This run uses the ASAP7 PDK with modified .lib files. The gates' delay, capacitance and power values were changed, so the results differ from those of the original ASAP7. The other PDK files (.lef, .gds, wire RC) are unchanged.

## config.mk

```make
export PLATFORM = asap7
export DESIGN_NAME = cacheline_adaptor_param
export DESIGN_NICKNAME = d
export VERILOG_FILES = /design/src/rtl/cacheline_adaptor_pkg.sv /design/src/rtl/cla_beat_ctr.sv /design/src/rtl/cacheline_adaptor_param.sv
export SDC_FILE = /design/constraint.sdc
export NUM_CORES = 1
export LEC_CHECK = 0
export BUFFER_PORTS_ARGS = -buffer_cell BUFx2_ASAP7_75t_R
export CAP_MARGIN = 10
export CORE_MARGIN = 2
export CORE_UTILIZATION = 55
export CORNER = WC
export DETAILED_ROUTE_END_ITERATION = 10
export HOLD_SLACK_MARGIN = 2.0
export PLACE_DENSITY = 0.89
export SYNTH_ARGS = -nofsm -noshare
export SYNTH_HDL_FRONTEND = slang
export SYNTH_SLANG_ARGS = --single-unit
export WC_NLDM_LIB_FILES = /design/modified/asap7sc7p5t_AO_RVT_SS_nldm_211120.lib /design/modified/asap7sc7p5t_INVBUF_RVT_SS_nldm_220122.lib /design/modified/asap7sc7p5t_OA_RVT_SS_nldm_211120.lib /design/modified/asap7sc7p5t_SIMPLE_RVT_SS_nldm_211120.lib /design/modified/asap7sc7p5t_SEQ_RVT_SS_nldm_220123.lib
```

## constraint.sdc

```tcl
# times in ps, capacitances in fF
create_clock -name clk -period 865 [get_ports clk]
set_clock_uncertainty 10 [all_clocks]
set_input_delay 0 -clock clk [delete_from_list [all_inputs] [get_ports clk]]
set_output_delay 0 -clock clk [all_outputs]
set_load 1 [all_outputs]
```

## src/rtl/cacheline_adaptor_pkg.sv

```systemverilog
// Shared types and index helper for the cache-line <-> burst adaptor.
package cacheline_adaptor_pkg;

  typedef enum logic [2:0] {
    IDLE,
    READ,
    READ_DONE,
    WRITE,
    WRITE_DONE
  } state_t;

  // Beat slot for the cnt-th transferred beat when the burst starts at slot start.
  function automatic int unsigned beat_idx(int unsigned start, int unsigned cnt,
                                           int unsigned beats);
    return (start + cnt) % beats;
  endfunction

endpackage

```

## src/rtl/cla_beat_ctr.sv

```systemverilog
// Beat counter shared by the read and write paths: start slot, transferred-beat
// count, current line slot and a flag marking the final acknowledged beat.
module cla_beat_ctr
  import cacheline_adaptor_pkg::*;
#(
  parameter  int BEATS = 4,
  localparam int OFS_W = $clog2(BEATS),
  localparam int CNT_W = $clog2(BEATS + 1)
) (
  input  logic             clk,
  input  logic             reset_n,
  input  logic             load,
  input  logic [OFS_W-1:0] load_start,
  input  logic             adv,
  output logic [OFS_W-1:0] idx,
  output logic             last
);

  logic [CNT_W-1:0] cnt;
  logic [OFS_W-1:0] start;

  always_ff @(posedge clk or negedge reset_n) begin
    if (!reset_n) begin
      cnt   <= '0;
      start <= '0;
    end else if (load) begin
      cnt   <= '0;
      start <= load_start;
    end else if (adv) begin
      cnt   <= cnt + CNT_W'(1);
    end
  end

  assign idx  = OFS_W'(beat_idx(32'(start), 32'(cnt), 32'(BEATS)));
  assign last = adv && (cnt == CNT_W'(BEATS - 1));

endmodule

```

## src/rtl/cacheline_adaptor_param.sv

```systemverilog
// LLC line <-> memory burst adaptor with optional critical-word-first ordering.
// Request address and write line are captured at acceptance; busy-time input changes are ignored.
module cacheline_adaptor_param
  import cacheline_adaptor_pkg::*;
#(
  parameter int LINE_W  = 256,
  parameter int BURST_W = 64,
  parameter int ADDR_W  = 32,
  parameter bit WRAP_EN = 1'b0
) (
  input  logic               clk,
  input  logic               reset_n,
  input  logic [LINE_W-1:0]  line_i,
  output logic [LINE_W-1:0]  line_o,
  input  logic [ADDR_W-1:0]  address_i,
  input  logic               read_i,
  input  logic               write_i,
  output logic               resp_o,
  input  logic [BURST_W-1:0] burst_i,
  output logic [BURST_W-1:0] burst_o,
  output logic [ADDR_W-1:0]  address_o,
  output logic               read_o,
  output logic               write_o,
  input  logic               resp_i
);

  localparam int BEATS  = LINE_W / BURST_W;
  localparam int OFS_LO = $clog2(BURST_W / 8);
  localparam int OFS_W  = $clog2(BEATS);
  localparam logic [ADDR_W-1:0] LINE_MASK = ~ADDR_W'(LINE_W / 8 - 1);

  if ((LINE_W % BURST_W) != 0 || BEATS < 2 || (BEATS & (BEATS - 1)) != 0) begin : g_bad_cfg
    $error("cacheline_adaptor_param: LINE_W/BURST_W must be a power of two >= 2");
  end

  state_t           state, nxt;
  logic [LINE_W-1:0] wline;
  logic [OFS_W-1:0] idx;
  logic             last;
  logic             accept_rd, accept_wr, adv;

  assign accept_rd = (state == IDLE) && read_i;
  assign accept_wr = (state == IDLE) && !read_i && write_i;
  assign adv       = ((state == READ) || (state == WRITE)) && resp_i;

  cla_beat_ctr #(.BEATS(BEATS)) u_ctr (
    .clk       (clk),
    .reset_n   (reset_n),
    .load      (accept_rd || accept_wr),
    .load_start(WRAP_EN ? address_i[OFS_LO +: OFS_W] : '0),
    .adv       (adv),
    .idx       (idx),
    .last      (last)
  );

  always_ff @(posedge clk or negedge reset_n) begin
    if (!reset_n) begin
      state     <= IDLE;
      line_o    <= '0;
      wline     <= '0;
      address_o <= '0;
    end else begin
      state <= nxt;
      // Without wrap ordering the burst always starts line-aligned.
      if (accept_rd || accept_wr)
        address_o <= WRAP_EN ? address_i : (address_i & LINE_MASK);
      if (accept_wr)
        wline <= line_i;
      if ((state == READ) && resp_i)
        line_o[BURST_W*idx +: BURST_W] <= burst_i;
    end
  end

  always_comb begin
    nxt     = state;
    read_o  = 1'b0;
    write_o = 1'b0;
    resp_o  = 1'b0;
    burst_o = '0;
    unique case (state)
      IDLE: begin
        if (read_i)       nxt = READ;
        else if (write_i) nxt = WRITE;
      end
      READ: begin
        read_o = 1'b1;
        if (last) nxt = READ_DONE;
      end
      READ_DONE: begin
        resp_o = 1'b1;
        nxt    = IDLE;
      end
      WRITE: begin
        write_o = 1'b1;
        burst_o = wline[BURST_W*idx +: BURST_W];
        if (last) nxt = WRITE_DONE;
      end
      WRITE_DONE: begin
        resp_o = 1'b1;
        nxt    = IDLE;
      end
      default: nxt = IDLE;
    endcase
  end

endmodule

```

## asap7_excerpts/config.mk

```make
# From asap7/config.mk (excerpt)
# The design's config.mk overrides what is set with ?=.
export DONT_USE_CELLS          = *x1p*_ASAP7* *xp*_ASAP7*
export DONT_USE_CELLS          += SDF* ICG*
export IO_PLACER_H             ?= M4
export IO_PLACER_V             ?= M5
export MIN_ROUTING_LAYER       ?= M2
export MIN_CLK_ROUTING_LAYER   ?= M4
export MAX_ROUTING_LAYER       ?= M7
```

## asap7_excerpts/tech.lef

```lef
# From asap7/lef/asap7_tech_1x_201209.lef (excerpt)
LAYER M1
  TYPE ROUTING ;
  DIRECTION VERTICAL ;
  PITCH 0.036 ;
  WIDTH 0.018 ;
END M1
LAYER M2
  TYPE ROUTING ;
  DIRECTION HORIZONTAL ;
  WIDTH 0.018 ;
  PITCH 0.045 0.036 ;
END M2
LAYER M3
  TYPE ROUTING ;
  DIRECTION VERTICAL ;
  PITCH 0.036 ;
  WIDTH 0.018 ;
END M3
LAYER M4
  TYPE ROUTING ;
  DIRECTION HORIZONTAL ;
  PITCH 0.048 ;
  WIDTH 0.024 ;
END M4
LAYER M5
  TYPE ROUTING ;
  DIRECTION VERTICAL ;
  PITCH 0.048 ;
  WIDTH 0.024 ;
END M5
LAYER M6
  TYPE ROUTING ;
  DIRECTION HORIZONTAL ;
  PITCH 0.064 ;
  WIDTH 0.032 ;
END M6
LAYER M7
  TYPE ROUTING ;
  DIRECTION VERTICAL ;
  PITCH 0.064 ;
  WIDTH 0.032 ;
  TYPE ROUTING ;
  DIRECTION VERTICAL ;
END M7
# From asap7/lef/asap7sc7p5t_28_R_1x_220121a.lef (excerpt)
SITE asap7sc7p5t
  CLASS CORE ;
  SIZE 0.054 BY 0.270 ;
END asap7sc7p5t
```

## asap7_excerpts/setRC.tcl

```tcl
# From asap7/setRC.tcl (excerpt)
# kohm/um and fF/um, for estimates until the routed wires are extracted.
set_layer_rc -layer M2 -resistance 4.62311E-02 -capacitance 1.84542E-01
set_layer_rc -layer M3 -resistance 3.63251E-02 -capacitance 1.53955E-01
set_layer_rc -layer M4 -resistance 2.03083E-02 -capacitance 1.89434E-01
set_layer_rc -layer M5 -resistance 1.93005E-02 -capacitance 1.71593E-01
set_layer_rc -layer M6 -resistance 1.18619E-02 -capacitance 1.76146E-01
set_layer_rc -layer M7 -resistance 1.25311E-02 -capacitance 1.47030E-01
set_wire_rc -signal -resistance 3.23151E-02 -capacitance 1.73323E-01
set_wire_rc -clock -resistance 5.13971E-02 -capacitance 1.44549E-01
```

## asap7_excerpts/modified/cells.lib

```liberty
/* Modified .lib (not the original ASAP7 values) */
/* An excerpt, not the whole library; the values are the modified ones that the flow read. Cells:
   for some kinds of gate, the type with the most instances after synthesis of run 1. Some cells of
   the worst setup path after layout of run 1 are included. Some of that path's arcs have their
   delay table, with only the index points near the path's slews and loads. Where several tables fit
   an arc's edges, the slowest sets its delay; tables that set no delay on this path are left out.
   Further tables are examples, with their first few index points only. All files have the units and
   conditions of the first. Other cells, attributes and tables are omitted. */
/* /design/modified/asap7sc7p5t_AO_RVT_SS_nldm_211120.lib (modified) */
library (asap7sc7p5t_AO_RVT_SS_nldm_211120) {
  delay_model : table_lookup;
  capacitive_load_unit (1,ff);
  leakage_power_unit : "1pW";
  time_unit : "1ps";
  voltage_unit : "1V";
  input_threshold_pct_fall : 50;
  input_threshold_pct_rise : 50;
  nom_voltage : 0.63;
  output_threshold_pct_fall : 50;
  output_threshold_pct_rise : 50;
  slew_lower_threshold_pct_fall : 10;
  slew_lower_threshold_pct_rise : 10;
  slew_upper_threshold_pct_fall : 90;
  slew_upper_threshold_pct_rise : 90;
  lu_table_template (delay_template_7x7_x1) {
    variable_1 : input_net_transition;
    variable_2 : total_output_net_capacitance;
  }
  power_lut_template (power_template_7x7_x1) {
    variable_1 : input_transition_time;
    variable_2 : total_output_net_capacitance;
  }
  cell (AO21x1_ASAP7_75t_R) {
    area : 0.08748;
    leakage_power () {
      value : 1164.77;
    }
    pin (Y) {
      direction : output;
      function : "(A1 * A2) + (B)";
      timing () {
        related_pin : "B";
        timing_sense : positive_unate;
        timing_type : combinational;
        when : "(!A1 * A2)";
        cell_fall (delay_template_7x7_x1) {
          index_1 ("80, 160, 320");
          index_2 ("0.72, 1.44");
          values ( \
            "52.4322, 58.05", \
            "63.4733, 69.3849", \
            "78.8102, 85.2939" \
          );
        }
      }
      internal_power () {
        related_pin : "B";
        when : "(!A1 * !A2)";
        rise_power (power_template_7x7_x1) {
          index_1 ("5, 10");
          index_2 ("0.72, 1.44");
          values ( \
            "0.143667, 0.14838", \
            "0.139506, 0.144401" \
          );
        }
      }
    }
    pin (A1) {
      direction : input;
      capacitance : 0.591682;
    }
    pin (A2) {
      direction : input;
      capacitance : 0.60749;
    }
    pin (B) {
      direction : input;
      capacitance : 0.608512;
    }
  }
}
/* /design/modified/asap7sc7p5t_INVBUF_RVT_SS_nldm_220122.lib (modified) */
library (asap7sc7p5t_INVBUF_RVT_SS_nldm_211120) {
  lu_table_template (delay_template_7x7_x1) {
    variable_1 : input_net_transition;
    variable_2 : total_output_net_capacitance;
  }
  cell (BUFx2_ASAP7_75t_R) {
    area : 0.0729;
    leakage_power () {
      value : 980.668;
    }
    pin (Y) {
      direction : output;
      function : "A";
      timing () {
        related_pin : "A";
        timing_sense : positive_unate;
        timing_type : combinational;
        cell_rise (delay_template_7x7_x1) {
          index_1 ("160, 320");
          index_2 ("1.44, 2.88, 5.76");
          values ( \
            "90.7869, 99.3931, 114.114", \
            "118.961, 128.691, 144.293" \
          );
        }
      }
    }
    pin (A) {
      direction : input;
      capacitance : 0.531825;
    }
  }
  cell (INVx1_ASAP7_75t_R) {
    area : 0.04374;
    leakage_power () {
      value : 325.293;
    }
    pin (Y) {
      direction : output;
      function : "!A";
      timing () {
        related_pin : "A";
        timing_sense : negative_unate;
        timing_type : combinational;
        cell_rise (delay_template_7x7_x1) {
          index_1 ("5, 10, 20");
          index_2 ("0.72, 1.44");
          values ( \
            "13.2149, 19.449", \
            "15.5683, 21.8454", \
            "20.2293, 26.6383" \
          );
        }
      }
    }
    pin (A) {
      direction : input;
      capacitance : 0.613492;
    }
  }
}
/* /design/modified/asap7sc7p5t_OA_RVT_SS_nldm_211120.lib (modified) */
library (asap7sc7p5t_OA_RVT_SS_nldm_211120) {
  lu_table_template (delay_template_7x7_x1) {
    variable_1 : input_net_transition;
    variable_2 : total_output_net_capacitance;
  }
  cell (OA21x2_ASAP7_75t_R) {
    area : 0.10206;
    leakage_power () {
      value : 1172.97;
    }
    pin (Y) {
      direction : output;
      function : "(A1 * B) + (A2 * B)";
      timing () {
        related_pin : "A1";
        timing_sense : positive_unate;
        timing_type : combinational;
        cell_rise (delay_template_7x7_x1) {
          index_1 ("5, 10, 20");
          index_2 ("1.44, 2.88, 5.76");
          values ( \
            "49.2216, 58.6792, 75.1864", \
            "51.7173, 61.1879, 77.7005", \
            "57.3445, 66.77, 83.2951" \
          );
        }
      }
    }
    pin (A1) {
      direction : input;
      capacitance : 0.415534;
    }
    pin (A2) {
      direction : input;
      capacitance : 0.439768;
    }
    pin (B) {
      direction : input;
      capacitance : 0.430602;
    }
  }
}
/* /design/modified/asap7sc7p5t_SIMPLE_RVT_SS_nldm_211120.lib (modified) */
library (asap7sc7p5t_SIMPLE_RVT_SS_nldm_211120) {
  lu_table_template (delay_template_7x7_x1) {
    variable_1 : input_net_transition;
    variable_2 : total_output_net_capacitance;
  }
  power_lut_template (power_template_7x7_x1) {
    variable_1 : input_transition_time;
    variable_2 : total_output_net_capacitance;
  }
  cell (AND2x2_ASAP7_75t_R) {
    area : 0.08748;
    leakage_power () {
      value : 1061.48;
    }
    pin (Y) {
      direction : output;
      function : "(A * B)";
    }
    pin (A) {
      direction : input;
      capacitance : 0.483296;
    }
    pin (B) {
      direction : input;
      capacitance : 0.529619;
    }
  }
  cell (AND5x1_ASAP7_75t_R) {
    area : 0.11664;
    pin (Y) {
      direction : output;
      function : "(A * B * C * D * E)";
      timing () {
        related_pin : "E";
        timing_sense : positive_unate;
        timing_type : combinational;
        cell_rise (delay_template_7x7_x1) {
          index_1 ("10, 20");
          index_2 ("5.76, 11.52");
          values ( \
            "105.901, 148.955", \
            "108.141, 151.215" \
          );
        }
      }
    }
    pin (A) {
      direction : input;
      capacitance : 0.519506;
    }
    pin (B) {
      direction : input;
      capacitance : 0.467733;
    }
    pin (C) {
      direction : input;
      capacitance : 0.466303;
    }
    pin (D) {
      direction : input;
      capacitance : 0.465992;
    }
    pin (E) {
      direction : input;
      capacitance : 0.507054;
    }
  }
  cell (NAND2x1_ASAP7_75t_R) {
    area : 0.08748;
    leakage_power () {
      value : 938.308;
    }
    pin (Y) {
      direction : output;
      function : "(!A) + (!B)";
      timing () {
        related_pin : "A";
        timing_sense : negative_unate;
        timing_type : combinational;
        cell_rise (delay_template_7x7_x1) {
          index_1 ("5, 10, 20");
          index_2 ("0.72, 1.44");
          values ( \
            "18.1154, 23.8596", \
            "20.1053, 25.8988", \
            "24.3866, 30.145" \
          );
        }
      }
    }
    pin (A) {
      direction : input;
      capacitance : 1.11913;
    }
    pin (B) {
      direction : input;
      capacitance : 1.11858;
    }
  }
  cell (NOR2x1_ASAP7_75t_R) {
    area : 0.08748;
    leakage_power () {
      value : 892.67;
    }
    pin (Y) {
      direction : output;
      function : "(!A * !B)";
      timing () {
        related_pin : "B";
        timing_sense : negative_unate;
        timing_type : combinational;
        cell_fall (delay_template_7x7_x1) {
          index_1 ("160, 320");
          index_2 ("0.72, 1.44");
          values ( \
            "67.2677, 84.7571", \
            "94.0544, 117.784" \
          );
        }
      }
      internal_power () {
        related_pin : "B";
        rise_power (power_template_7x7_x1) {
          index_1 ("5, 10");
          index_2 ("0.72, 1.44");
          values ( \
            "0.179063, 0.181669", \
            "0.174262, 0.177388" \
          );
        }
      }
    }
    pin (A) {
      direction : input;
      capacitance : 1.00602;
    }
    pin (B) {
      direction : input;
      capacitance : 1.02255;
    }
  }
  cell (OR4x1_ASAP7_75t_R) {
    area : 0.10206;
    leakage_power () {
      value : 619.77;
    }
    pin (Y) {
      direction : output;
      function : "(A) + (B) + (C) + (D)";
      timing () {
        related_pin : "A";
        timing_sense : positive_unate;
        timing_type : combinational;
        cell_rise (delay_template_7x7_x1) {
          index_1 ("5, 10");
          index_2 ("0.72, 1.44");
          values ( \
            "22.8132, 28.5881", \
            "25.0309, 30.8069" \
          );
        }
      }
    }
    pin (A) {
      direction : input;
      capacitance : 0.698025;
    }
    pin (B) {
      direction : input;
      capacitance : 0.642449;
    }
    pin (C) {
      direction : input;
      capacitance : 0.637375;
    }
    pin (D) {
      direction : input;
      capacitance : 0.661432;
    }
  }
  cell (TIEHIx1_ASAP7_75t_R) {
    area : 0.04374;
    leakage_power () {
      value : 0.744823;
    }
    pin (H) {
      direction : output;
      function : "1";
    }
  }
  cell (XNOR2x2_ASAP7_75t_R) {
    area : 0.16038;
    leakage_power () {
      value : 2656.77;
    }
    pin (Y) {
      direction : output;
      function : "(A * B) + (!A * !B)";
      timing () {
        related_pin : "A";
        timing_sense : positive_unate;
        timing_type : combinational;
        when : "B";
        cell_rise (delay_template_7x7_x1) {
          index_1 ("5, 10, 20");
          index_2 ("1.44, 2.88, 5.76");
          values ( \
            "45.4385, 53.8242, 68.3132", \
            "47.3243, 55.7129, 70.2033", \
            "51.0409, 59.4142, 73.9091" \
          );
        }
      }
    }
    pin (A) {
      direction : input;
      capacitance : 0.80295;
    }
    pin (B) {
      direction : input;
      capacitance : 0.764324;
    }
  }
}
/* /design/modified/asap7sc7p5t_SEQ_RVT_SS_nldm_220123.lib (modified) */
library (asap7sc7p5t_SEQ_RVT_SS_nldm_220123) {
  lu_table_template (delay_template_7x7) {
    variable_1 : input_net_transition;
    variable_2 : total_output_net_capacitance;
  }
  power_lut_template (passive_power_template_7x1) {
    variable_1 : input_transition_time;
  }
  cell (DFFASRHQNx1_ASAP7_75t_R) {
    area : 0.37908;
    leakage_power () {
      value : 2482.72;
    }
    pin (QN) {
      direction : output;
      function : "IQN";
      timing () {
        related_pin : "CLK";
        timing_sense : non_unate;
        timing_type : rising_edge;
        cell_rise (delay_template_7x7) {
          index_1 ("40, 80");
          index_2 ("5.76, 11.52");
          values ( \
            "196.451, 254.343", \
            "212.695, 270.572" \
          );
        }
      }
    }
    pin (CLK) {
      direction : input;
      capacitance : 0.377564;
      internal_power () {
        when : "(!D * !RESETN * !SETN * !QN)";
        rise_power (passive_power_template_7x1) {
          index_1 ("5, 10, 20");
          values ( \
            "0.225004, 0.223338, 0.220698" \
          );
        }
      }
    }
    pin (D) {
      direction : input;
      capacitance : 0.459196;
    }
    pin (RESETN) {
      direction : input;
      capacitance : 0.612502;
    }
    pin (SETN) {
      direction : input;
      capacitance : 0.892977;
    }
    ff (IQN,IQNN) {
      clear : "!SETN";
      clocked_on : "CLK";
      next_state : "!D";
      preset : "!RESETN";
    }
  }
}
```

(results with the modified .lib)
# After elaboration in Yosys (flattened, before gate mapping)
# Index checks and enable logic that the tools add are counted.
# W data, S select, Z words.
totals:
  out_inout_bits: 355
  regBits: 545
classes:
  muxes: 12
  reduce_logical: 13
  shifts: 3
  addsub: 2
  eq_ne: 8
ops:
  columns: ["op", "n"]
  rows:
  - ["$bwmux W256", 1]
  - ["$shift A64 B34 Y256 const A", 1]
  - ["$shiftx A256 B9 Y64", 1]
  - ["$shiftx A64 B34 Y256", 1]
  - ["$mux W64", 1]
  - ["$neg A8 Y34", 1]
  - ["$mux W3", 6]
  - ["$eq A3 B2 Y1 const B", 3]
  - ["$pmux W3 S3", 1]
  - ["$logic_and A1 B1 Y1", 6]
  - ["$ne A2 B2 Y1 const B", 2]
  - ["$add A3 B1 Y3 const B", 1]
  - ["$eq A3 B1 Y1 const B", 1]
  - ["$eq A3 B3 Y1 const B", 1]
  - ["$logic_not A3 Y1", 1]
  - ["$mux W1", 3]
  - ["$ne A3 B3 Y1 const B", 1]
  - ["$reduce_and A3 Y1", 1]
  - ["$logic_or A1 B1 Y1", 2]
  - ["$reduce_bool A2 Y1", 1]
  - ["$reduce_or A2 Y1", 1]
  - ["$logic_not A1 Y1", 1]

# Longest topological paths before layout
# Gate-level depths: netlist of run 1.
depth:
  ltp_word: 6
  mapped_depth: 8

# Hierarchy
# A second synthesis of run 1 with hierarchy kept.
hier_totals:
  hier_cells: 2903
  hier_area_um2: 404.099
modules_own_cells:
  columns: ["mod", "n_inst", "cells_per_inst", "seq_area_each_um2", "area_per_inst_um2"]
  rows:
  - ["cacheline_adaptor_param", 1, 2875, 205.461, 399.959]
  - ["cla_beat_ctr", 1, 28, 1.895, 4.141]

# Least setup slack after synthesis of run 1
# OpenSTA, ideal clock, no wires.
synth_timing:
  path_kind: "reg-to-reg"
  startpoint: "reg u_ctr.cnt[0]"
  endpoint: "reg line_o[246]"
  slack_ps: 230.5
  synth_period_minus_slack_ps: 634.5
  setup_ps: 18.7
  n_path_buf: 3
  arrival_ps: 605.8
  stages_incl_launch_ff: 8
  cell_sequence: "DFFASRHQNx1 > INVx1 > BUFx2 > AND5x2 > BUFx3 > BUFx3 > AOI21x1 > AO21x1"
synth_via:
  elab_chain_len: 3
  elab_cells_between_ends: 4
synth_rtl:
  columns: ["element", "line", "source"]
  rows:
  - ["start, declared", "cla_beat_ctr.sv:19", "logic [CNT_W-1:0] cnt;"]
  - ["start signal, assigned", "cla_beat_ctr.sv:30", "cnt <= cnt + CNT_W'(1);"]
  - ["$neg A8 Y34 *", "cacheline_adaptor_param.sv:70", "line_o[BURST_W*idx +: BURST_W] <= burst_i;"]
  - ["$shiftx A64 B34 Y256 / $shift A64 B34 Y256 (equally long branches)", "cacheline_adaptor_param.sv:70", null]
  - ["$bwmux W256 *", "cacheline_adaptor_param.sv:70", null]
  - ["end signal, assigned by index", "cacheline_adaptor_param.sv:70", null]
  - ["end, declared", "cacheline_adaptor_param.sv:14", "output logic [LINE_W-1:0] line_o,"]
# Every way passes the cells marked *; elsewhere a longest branch is shown, timed or not.
# A chain may end at the register's enable or synchronous reset.

# Final worst setup path of run 1
layout_timing:
  startpoint: "reg state[2]"
  endpoint: "reg line_o[30]"
layout_via:
  elab_chain_len: 2
layout_rtl:
  columns: ["element", "line", "source"]
  rows:
  - ["start, declared", "cacheline_adaptor_param.sv:36", "state_t state, nxt;"]
  - ["start signal, assigned", "cacheline_adaptor_param.sv:63", "state <= nxt;"]
  - ["$eq A3 B1 Y1", "cacheline_adaptor_param.sv:69", "if ((state == READ) && resp_i)"]
  - ["$logic_and A1 B1 Y1", "cacheline_adaptor_param.sv:69", null]
# Every way passes these cells.

# Cells and area after synthesis of run 1, for the excerpt's cell types
synth_cells_by_type:
  columns: ["cell", "n", "total_area_um2"]
  rows:
  - ["DFFASRHQNx1", 545, 206.599]
  - ["AO21x1", 479, 41.903]
  - ["INVx1", 420, 18.371]
  - ["NOR2x1", 384, 33.592]
  - ["NAND2x1", 194, 16.971]
  - ["BUFx2", 183, 13.341]
  - ["OA21x2", 130, 13.268]
  - ["AND2x2", 35, 3.062]
  - ["AND5x1", 2, 0.233]
  - ["OR4x1", 2, 0.204]
  - ["XNOR2x2", 1, 0.160]
  - ["TIEHIx1", 1, 0.044]
  - ["other types (12)", 331, 37.908]
  - ["all cells", 2707, 385.656]

# Worst setup path after layout of run 1, arc by arc
# Extracted parasitics: loads include the wires, and delays are computed at the effective capacitance, not at the whole load.
layout_launch:
  path_kind: "reg-to-reg"
  launch_clk_at_ps: 237.6
layout_path_arcs:
  columns: ["cell", "arc", "edges", "input_wire_delay_ps", "in_slew_ps", "load_fF", "arc_delay_ps"]
  rows:
  - ["DFFASRHQNx1", "CLK->QN", "rise->rise", 0.0, 41.0, 6.32, 202.0]
  - ["BUFx2", "A->Y", "rise->rise", 0.8, 165.8, 1.76, 93.7]
  - ["AND2x2", "A->Y", "rise->rise", 0.1, 36.4, 0.67, 38.0]
  - ["AND5x1", "E->Y", "rise->rise", 0.1, 15.6, 2.40, 82.0]
  - ["BUFx24", "A->Y", "rise->rise", 0.1, 55.1, 131.15, 82.4]
  - ["NOR2x1", "B->Y", "rise->fall", 197.5, 625.1, 0.67, 142.7]
  - ["AO21x1", "B->Y", "fall->fall", 0.0, 170.2, 0.60, 63.4]
  - ["BUFx2", "A->Y", "fall->fall", 0.0, 33.3, 0.52, 51.6]
layout_capture:
  arrival_ps: 1192.2
  t_required_ps: 1070.3
  slack_ps: -121.9

(results with the modified .lib)
==> results of run 1 <==
[Yosys cell counts, types with 2 or more instances]
cell type and instances:
AND2x2 35, AND3x1 6, AND5x1 2, AO21x1 479
AOI21x1 65, BUFx12f 9, BUFx2 183, BUFx3 86
BUFx4 2, BUFx4f 12, BUFx6f 19, DFFASRHQNx1 545
INVx1 420, NAND2x1 194, NOR2x1 384, OA211x2 128
OA21x2 130, OR4x1 2
[report_power, final]
| part | leakage [nW] | internal, mW | switching (mW) |
|---|---|---|---|
| sequential | 822 | 1.08 | 0.309 |
| clock | 131 | 0.282 | 0.207 |
| combinational | 2420 | 1.26 | 0.907 |
| total | 3370 | 2.63 | 1.42 |
[kinds of logic after synthesis]
group	share of synthesized area [%]
AO/OA/AOI/OAI	20.1
XOR/XNOR	0.0832
buffers and inverters	11.9
flip-flops	53.6
other	0.0227
AND/OR/NAND/NOR	14.3
[what timing repair did]
| item | in CTS | in global routing |
|---|---|---|
| hold buffers | 801 | 965 |
| hold endpoints to repair | 1090 | 476 |
| gates cloned | 5 | 11 |
| setup endpoints to repair | 64 | 64 |
| setup buffers | 5 | 12 |
| pin swaps | 35 | 8 |
[how the worst max path moves through the flow]
stage | from | to | slack, ps | cells past startpoint
after global placement | state[2]$_DFFE_PN0P_ | line_o[80]$_DFFE_PN0P_ | 118 | 5
after detailed placement | state[2]$_DFFE_PN0P_ | line_o[80]$_DFFE_PN0P_ | 111 | 5
after floorplan | u_ctr.cnt[0]$_DFFE_PN0P_ | line_o[246]$_DFFE_PN0P_ | 231 | 7
after CTS | state[0]$_DFFE_PN0P_ | burst_o[36] | 1 | 5
final | state[2]$_DFFE_PN0P_ | line_o[30]$_DFFE_PN0P_ | -122 | 7
after global routing | state[2]$_DFFE_PN0P_ | line_o[32]$_DFFE_PN0P_ | -121 | 7
[cell type report]
type,count,share of cell area [%]
sequential,545,34.8
timing repair buffer,2544,32.5
multi-input combinational,1429,22.4
tie,550,4.05
inverter,420,3.10
clock buffer,45,1.94
tap,243,1.19
clock inverter,6,0.0785
[through the flow]
step           cell area (sq um)  setup WS, ps  power, mW  utilization (%)  hold slack [ps]
2_1_floorplan                410           231       2.60                -            -52.1
3_3_place_gp                 447           118       2.89             64.7             32.1
3_5_place_dp                 447           111       2.92             64.7             29.8
4_1_cts                      520          1.44       3.57             75.1             -208
5_1_grt                      594          -121       4.07             85.9            -94.1
6_report                     594          -122       4.05             85.9            -88.7
[routing by layer]
| layer | part of all wire [%] | global-route usage [%] | wire length [um] | up-vias |
|---|---|---|---|---|
| M6 | 0.79 | 0 | 150 | 27 |
| M5 | 11 | 5.29 | 2050 | 186 |
| M1 | - | - | - | 13400 |
| M3 | 46 | 33.1 | 8810 | 8045 |
| M4 | 22 | 7.29 | 4160 | 1871 |
| M7 | 0.29 | 0 | 55 | - |
| M2 | 20 | 32.5 | 3850 | 21400 |
[tightest hold or removal path, stage by stage]
cell and delay (ps):
BUFx2 36, BUFx2 45, BUFx2 46, AO21x1 38, BUFx2 45
[sequential cells by signal, summed over array words and instances (netlist names)]
name	count
line_o	256
address_o	27
u_ctr.cnt	3
wline	256
state	3
==> summary.txt, run 1 <==
Run status
  • Outcome: finished, violations left
  • Failing checks: hold timing, slew limit, setup timing

Routing
  • Drt wl/cell: 3.30 um
  • DR vias: 44900
  • Drt initial violations: 2029
  • Drt drc: 0
  • Routed Antenna Nets: 0
  • Drt first pass iters: 5
  • Post-DR vias/cell: slightly below 8
  • Final wirelength: between 15000 and 20000 um

Placed design
  • IO Port Bufs: 701
  • RePlAce Congestion: 0.575
  • Placed cell count: 3932
  • HPWL Detailed: 7400 um

Cells and area
  • Antenna diodes: 0
  • Reg area: ~210 sq um
  • Fin cells: approximately 5800
  • Leading cell types in the layout, fill and taps excluded: 2490 x BUFx2, 545 x DFFASRHQNx1, 545 x TIEHIx1
  • Fillers: between 1500 and 2000
  • Proportion of layout cells with a drive suffix above 1: 52.3%
  • Area of the multi-input gates: roughly 130 sq um
  • Layout Nets: 5875
  • Most common cell after layout, fill and taps aside: BUFx2
  • Layout area overhead: 54.1%

Run
  • MaxCap Viol Count: 0

Synthesis
  • Post-Syn Area: between 300 and 400 sq um
  • Synth top area share: 53.6%
  • Post-synthesis sequential area ratio: 53.6%
  • Netlist cell types: 24
  • Average size of a mapped cell: 0.142 sq um
  • Synth warnings: 1
  • Ys async rst share: 100%
  • Top cells by area, synth: DFFASRHQNx1 54%, AO21x1 11%, NOR2x1 8.7%, INVx1 4.8%, NAND2x1 4.4%
  • Synth Instances: 2707
  • Most used DFF post-synth: DFFASRHQNx1
  • Synth area leader: DFFASRHQNx1
  • Yosys reg bits: 545

Timing
  • Min Tclk post-route: 987 ps
  • Fmax: 1010 MHz
  • Worst-margin pin slew: 626 ps
  • Setup TNS after final layout: -3244 ps
  • Fin worst setup slack: -122 ps
  • Final Hold Fails: 119
  • Setup violators final: 107
  • RSZ-0062 raised after global routing: true
  • Slew margin rel.: -95.5%
  • Tcrit/Tclk final: 114%
  • Final slew viol count: ~220
  • Hold slack final: -88.7 ps

Clocking
  • Root buffer cell: BUFx8
  • Clk sinks: 545
  • CTS tree: built
  • CTS Buffer Depth: 3
  • Clock Latency Late Sink: 238 ps
  • H-tree levels: 1
  • Num CTS Buffers: 28
  • Reg clk slew, reported paths: a little over 50 ps

Global route
  • Overflow after GRT: 0
  • Vias in the first global route: ~31000
  • Largest net degree at the start of global routing: 144
  • Gr usage total: 15.9%
  • First-pass GRT wire length: 18800 um

Hold path
  • Hold Path Depth: 5
  • Hold path endpoint: wline[31]$_DFFE_PN0P_
  • Hold path start: line_i[31]
  • HP Class: input pin to register

Setup path
  • Worst path most repeated cell: BUFx2
  • Slowest cell delay on critical path: between 200 and 250 ps
  • CP startpoint kind: register
  • CP endpoint kind: register
  • CP Max Fanout: 128
  • Worst-path cell chain: BUFx2, AND2x2, AND5x1, BUFx24, NOR2x1, AO21x1, BUFx2
  • Worst R2R End: line_o[30]$_DFFE_PN0P_
  • Slowest cell on the critical path: DFFASRHQNx1
  • WP buf/inv: 3
  • Worst Reg-to-Reg Cells: 7
  • Worst Path Arrival: 1192 ps
  • Reg-to-reg slack, setup: -122 ps
  • Worst EP required: 1070 ps
  • WS Path Type: register to register
  • FF-to-FF Start: state[2]$_DFFE_PN0P_
  • Family with the most delay on the worst path: simple AND/OR/NAND/NOR gates

Floorplan
  • Chip width: 30.5 um
  • Die footprint: just over 900 sq um
  • Initial core utilization: 55.8%
  • Die Ht: slightly above 30 um
  • # rows: 97
  • Area of the core: just under 700 sq um
  • I/O pin cnt: around 700

Power and ir drop
  • Pwr/cell area: 6820 mW/mm^2
  • Leakage: 3370 nW
  • Highest ir drop seen on vdd: between 4000 and 5000 uV
Power figures use the tool's default switching activity.
==> run 2: changes to the inputs <==
--- a/config.mk
+++ b/config.mk
@@ -5,6 +5,7 @@
 export SDC_FILE = /design/constraint.sdc
 export NUM_CORES = 1
 export LEC_CHECK = 0
+export ABC_AREA = 1
 export BUFFER_PORTS_ARGS = -buffer_cell BUFx2_ASAP7_75t_R
 export CAP_MARGIN = 10
 export CORE_MARGIN = 2
@@ -12,7 +13,7 @@
 export CORNER = WC
 export DETAILED_ROUTE_END_ITERATION = 10
 export HOLD_SLACK_MARGIN = 2.0
-export PLACE_DENSITY = 0.89
+export PLACE_DENSITY = 0.88
 export SYNTH_ARGS = -nofsm -noshare
 export SYNTH_HDL_FRONTEND = slang
 export SYNTH_SLANG_ARGS = --single-unit
(results with the modified .lib)
==> summary.txt, run 2 <==
Routing
  • Drt first pass iters: 8
  • Drt initial violations: slightly below 2000
  • Routed Antenna Nets: 0
  • DR vias: roughly 48000
  • Post-DR vias/cell: 7.69
  • Drt wl/cell: 3.29 um
  • Final wirelength: 20700 um
  • Drt drc: 0

Clocking
  • Clk sinks: 545
  • H-tree levels: 1
  • Root buffer cell: BUFx8
  • CTS tree: built
  • Reg clk slew, reported paths: ~43 ps
  • Clock Latency Late Sink: 242 ps
  • Num CTS Buffers: 29
  • CTS Buffer Depth: 3

Placed design
  • Dpl ws: 129 ps
  • IO Port Bufs: 701
  • RePlAce Congestion: 0.596
  • HPWL Detailed: roughly 8400 um

Synthesis
  • Post-Syn Area: roughly 430 sq um
  • Synth warnings: 1
  • Netlist cell types: 29
  • Post-synth top cells: 1091 x AOI21x1, 862 x INVx1, 545 x DFFASRHQNx1
  • Average size of a mapped cell: 0.147 sq um
  • Most common cell in the netlist: AOI21x1
  • Post-synthesis sequential area ratio: 47.7%
  • Synth area leader: DFFASRHQNx1
  • Most used DFF post-synth: DFFASRHQNx1
  • Synth Instances: 2952
  • Synth top area share: 47.7%
  • Top cells by area, synth: DFFASRHQNx1 48%, AOI21x1 29%, INVx1 8.7%, AOI22x1 4.3%, BUFx12f 3.6%
  • Ys async rst share: 100%
  • Yosys reg bits: 545

Run
  • MaxCap Viol Count: 0

Timing
  • Fin worst setup slack: -22.7 ps
  • Setup violators final: 26
  • Slew margin rel.: -23.7%
  • Tcrit/Tclk final: 103%
  • RSZ-0062 raised after global routing: true
  • Min Tclk post-route: 888 ps
  • Fmax: 1130 MHz
  • Hold slack final: -45.4 ps
  • Worst-margin pin slew: 396 ps
  • Final slew viol count: 73
  • Final Hold Fails: slightly below 80

Global route
  • Vias in the first global route: 34800
  • Overflow after GRT: 0
  • First-pass GRT wire length: 21700 um
  • Gr usage total: 16.9%
  • Largest net degree at the start of global routing: 87

Floorplan
  • Area of the core: 778 sq um
  • I/O pin cnt: 712
  • Chip width: 32.1 um
  • # rows: 103
  • Initial core utilization: about 56%
  • Die footprint: 0.00103 sq mm
  • Die Ht: 32.1 um

Run status
  • Failing checks: hold timing, slew limit, setup timing
  • Outcome: finished, violations left

Cells and area
  • Layout Nets: 6382
  • Leading cell types in the layout, fill and taps excluded: 2646 x BUFx2, 1091 x AOI21x1, 862 x INVx1
  • Layout area overhead: 50.6%
  • Proportion of layout cells with a drive suffix above 1: between 40% and 50%
  • Antenna diodes: 0
  • Most common cell after layout, fill and taps aside: BUFx2
  • Largest registers: line_o x256, wline x256, address_o x27

Setup path
  • Worst-path cell chain: INVx3, AND3x2, INVx6, BUFx10, AOI21x1, BUFx2
  • Family with the most delay on the worst path: buffers and inverters
  • CP endpoint kind: output pin
  • Slowest cell delay on critical path: between 150 and 200 ps
  • WS Path Type: register to output pin
  • CP Max Fanout: 20
  • Worst Path Arrival: 878 ps
  • Worst EP required: 855 ps
  • Slowest cell on the critical path: DFFASRHQNx1
  • WP buf/inv: 4
  • CP startpoint kind: register

Power and ir drop
  • Highest ir drop seen on vdd: 4190 uV
  • Pwr/cell area: 6930 mW/mm^2
  • Leakage: 3610 nW
  • Total power: 4.52 mW

Hold path
  • HP Class: input pin to register
-- run 2: cell types whose count changed in the layout (fill, tap and decap cells not counted), sizes merged, moves of 34 or more --
cell   change
AOI21   +1026
AO21     -450
INV      +450
NOR2     -381
NAND2    -187
BUF      +169
OA21     -129
AOI22    +128
OA211    -128
AND3      +34
-- run 2: final timing paths --
kind	to	depth (start not counted)	start	slack (ps)
worst min register to register	line_o[127]$_DFFE_PN0P_	3	line_o[127]$_DFFE_PN0P_	136
max in group asynchronous	line_o[34]$_DFFE_PN0P_	7	reset_n	671
worst max-delay path	burst_o[33]	6	state[0]$_DFFE_PN0P_	-23
min in group asynchronous	wline[97]$_DFFE_PN0P_	7	reset_n	24
worst min-delay path	wline[244]$_DFFE_PN0P_	7	line_i[244]	-45
worst max register to register	line_o[148]$_DFFE_PN0P_	7	u_ctr.cnt[1]$_DFFE_PN0P_	12
-- run 2: what timing repair did --
action                                 4_1_cts  5_1_grt
setup buffers                                7        6
gates cloned                                 5       11
pin swaps                                    1        2
setup endpoints to repair                   60       64
endpoints found under the hold margin     1090      545
hold buffers                               874     1051
-- run 2: worst min-delay path, stage by stage --
cell and delay (ps):
BUFx2 34, BUFx2 44, BUFx2 46, INVx1 19, BUFx2 42, AOI21x1 17
BUFx2 42
-- run 2: final cells by class --
| type | instances | area (sq um) |
|---|---|---|
| Timing Repair Buffer | 2718 | 209 |
| Clock buffer | 40 | 10.5 |
| Sequential cell | 545 | 207 |
| Tie cell | 550 | 24.1 |
| Clock inverter | 9 | 0.948 |
| Fill cell | 1828 | 126 |
| Timing Repair inverter | 1 | 0.0875 |
| Multi-Input combinational cell | 1313 | 155 |
| Tap cell | 258 | 7.52 |
| Inverter | 867 | 38.1 |
-- run 2: cell families (layout without fill, tap and decap cells) --
kind of cell | after synthesis | count (layout) | share of synthesized area, %
buffers and inverters | 1092 | 3635 | 16.4
other | 2 | 550 | 0.0202
DFF | 545 | 545 | 47.7
and+or+nand+nor | 61 | 61 | 1.43
AOI/OAI and AO/OA | 1252 | 1252 | 34.4
-- run 2: layer usage --
metal / GRT usage [%] / up-vias / wire length (um) / share of wire [%]
M1: - / 14800 / - / -
M2: 32.9 / 23700 / 4310 / 21
M3: 34.8 / 7846 / 9670 / 47
M5: 7.31 / 173 / 2170 / 10
M4: 8.15 / 1937 / 4250 / 20
M7: 0.0269 / - / 172 / 0.83
M6: 0.00587 / 64 / 162 / 0.78
-- run 2: metrics by stage --
| stage | util, % | hold WS, ps | instances | area (sq um) | setup TNS [ps] |
|---|---|---|---|---|---|
| final | 83.8 | -45.4 | 6301 | 652 | -239 |
| after floorplan | - | -52.1 | 3500 | 457 | 0 |
| after CTS | 73.3 | -214 | 5231 | 570 | 0 |
| after global placement | 63.4 | 18.7 | 4296 | 493 | 0 |
| after detailed placement | 63.4 | 17.2 | 4296 | 493 | 0 |
| after global routing | 83.8 | -49.9 | 6301 | 652 | -539 |
-- run 2: where the power goes --
group	leakage (nW)	switching, mW	internal, mW
clock	122	0.207	0.261
sequential	874	0.142	1.12
combinational	2610	1.47	1.31
==> run 3: changes to the inputs <==
--- a/config.mk
+++ b/config.mk
@@ -6,7 +6,7 @@
 export NUM_CORES = 1
 export LEC_CHECK = 0
 export ABC_AREA = 1
-export BUFFER_PORTS_ARGS = -buffer_cell BUFx2_ASAP7_75t_R
+export BUFFER_PORTS_ARGS = -buffer_cell BUFx3_ASAP7_75t_R
 export CAP_MARGIN = 10
 export CORE_MARGIN = 2
 export CORE_UTILIZATION = 55
@@ -14,6 +14,7 @@
 export DETAILED_ROUTE_END_ITERATION = 10
 export HOLD_SLACK_MARGIN = 2.0
 export PLACE_DENSITY = 0.88
+export SKIP_CTS_REPAIR_TIMING = 1
 export SYNTH_ARGS = -nofsm -noshare
 export SYNTH_HDL_FRONTEND = slang
 export SYNTH_SLANG_ARGS = --single-unit
==> constraint.sdc (replaced) <==
# times in ps, capacitances in fF
create_clock -name clk -period 1040 [get_ports clk]
set_clock_uncertainty 10 [all_clocks]
set_input_delay 0 -clock clk [delete_from_list [all_inputs] [get_ports clk]]
set_output_delay 0 -clock clk [all_outputs]
set_load 1 [all_outputs]
(results with the modified .lib)
==> summary.txt, run 3 (synthesis gave the netlist of run 2 again) <==
Power and ir drop
  • Highest ir drop seen on vdd: about 3300 uV
  • Total power: 3.45 mW
  • Leakage: 3130 nW
  • Pwr/cell area: roughly 6000 mW/mm^2

Cells and area
  • Layout Nets: 5298
  • Antenna diodes: 0
  • Most common cell after layout, fill and taps aside: AOI21x1
  • Layout area overhead: 33.4%
  • Leading cell types in the layout, fill and taps excluded: 1091 x AOI21x1, 881 x BUFx2, 862 x INVx1
  • Proportion of layout cells with a drive suffix above 1: 34.5%
  • Largest registers: line_o x256, wline x256, address_o x27
  • Fin util: roughly three quarters

Timing
  • Hold slack final: -217 ps
  • Final slew viol count: 27
  • Worst-margin pin slew: around 330 ps
  • RSZ-0062 raised after global routing: true
  • Fin worst setup slack: roughly 25 ps
  • Final Hold Fails: 545
  • Fmax: roughly 980 MHz
  • Setup violators final: 0
  • Slew margin rel.: -3.52%
  • Setup TNS after final layout: 0 ps
  • Tcrit/Tclk final: 97.6%
  • Min Tclk post-route: between 1000 and 1500 ps

Routing
  • Post-DR vias/cell: ~7.3
  • Drt initial violations: between 1000 and 1500
  • Drt first pass iters: 5
  • Drt drc: 0
  • Max Used Layer: M7
  • WL M3: 7210 um
  • Routed Antenna Nets: 0
  • Drt wl/cell: roughly 2.9 um
  • WL M4: 2760 um
  • Sum of routed wire segments on M2: 3740 um
  • DR vias: 38400
  • Final wirelength: about 15000 um

Floorplan
  • # rows: 103
  • Initial core utilization: 55.6%
  • Chip width: about 32 um
  • I/O pin cnt: 712
  • Die Ht: around 32 um
  • Area of the core: 778 sq um
  • Die footprint: 0.00103 sq mm

Clocking
  • Root buffer cell: BUFx8
  • Clk sinks: 545
  • CTS tree: built
  • Num CTS Buffers: 29
  • H-tree levels: 1
  • CTS Buffer Depth: 3
  • Reg clk slew, reported paths: 40 ps
  • Clock Latency Late Sink: 235 ps

Setup path
  • CP endpoint kind: output pin
  • Worst EP required: 1030 ps
  • Worst Path Arrival: 1006 ps
  • WS Path Type: register to output pin
  • CP Max Fanout: 34
  • CP startpoint kind: register

Global route
  • Vias in the first global route: ~27000
  • First-pass GRT wire length: 16700 um
  • Gr usage total: 12.8%
  • Largest net degree at the start of global routing: 120
  • Overflow after GRT: 0

Placed design
  • IO Port Bufs: 701
  • Dpl ws: 232 ps
  • HPWL Detailed: 8580 um
  • RePlAce Congestion: 0.587

Run
  • MaxCap Viol Count: 0

Run status
  • Failing checks: hold timing, slew limit
  • Outcome: finished, violations left

Hold path
  • HP Class: input pin to register
==> run 3: cell type report <==
| cell class | count | area, sq um |
|---|---|---|
| sequential | 545 | 207 |
| fill | 2821 | 200 |
| multi-input combinational | 1313 | 155 |
| timing repair buffer | 1635 | 134 |
| inverter | 867 | 38.1 |
| tie | 550 | 24.1 |
| clock buffer | 39 | 10.2 |
| tap | 258 | 7.52 |
| clock inverter | 14 | 1.59 |
==> run 3: path summary, 6_finish.rpt <==
| path | from | end | slack (ps) | cells past startpoint |
|---|---|---|---|---|
| min | line_i[186] | wline[186]$_DFFE_PN0P_ | -217 | 3 |
| min in group asynchronous | reset_n | line_o[207]$_DFFE_PN0P_ | 14 | 6 |
| max reg2reg | state[2]$_DFFE_PN0P_ | wline[90]$_DFFE_PN0P_ | 53 | 6 |
| min reg2reg | line_o[43]$_DFFE_PN0P_ | line_o[43]$_DFFE_PN0P_ | 135 | 3 |
| max | state[0]$_DFFE_PN0P_ | burst_o[32] | 25 | 6 |
| max in group asynchronous | reset_n | line_o[48]$_DFFE_PN0P_ | 631 | 7 |
==> run 3: power breakdown <==
group	internal [mW]	total, mW	switching [mW]	leakage (nW)
clock network	0.214	0.381	0.167	122
registers	0.932	1.02	0.0912	874
logic	0.984	2.04	1.06	2130
==> run 3: metal layers <==
layer | GRT usage [%] | up-vias
M7 | 0 | -
M6 | 0 | 10
M5 | 4.70 | 26
M4 | 7.47 | 832
M3 | 24.2 | 4772
M2 | 26.9 | 20100
M1 | - | 12600
==> run 3: through the flow <==
step | instances | area, sq um | hold slack (ps)
global placement | 4296 | 501 | 20.2
finish | 5221 | 578 | -217
global route | 5221 | 578 | -225
CTS | 4349 | 513 | -246
detailed placement | 4296 | 501 | 20.0
floorplan | 3500 | 457 | -52.1
==> run 3: worst max-delay path: stages, from the launching register on <==
cell and delay [ps]:
DFFASRHQNx1 200, INVx3 63, AND3x1 103, INVx6 110
BUFx5 154, AOI21x1 50, BUFx3 59
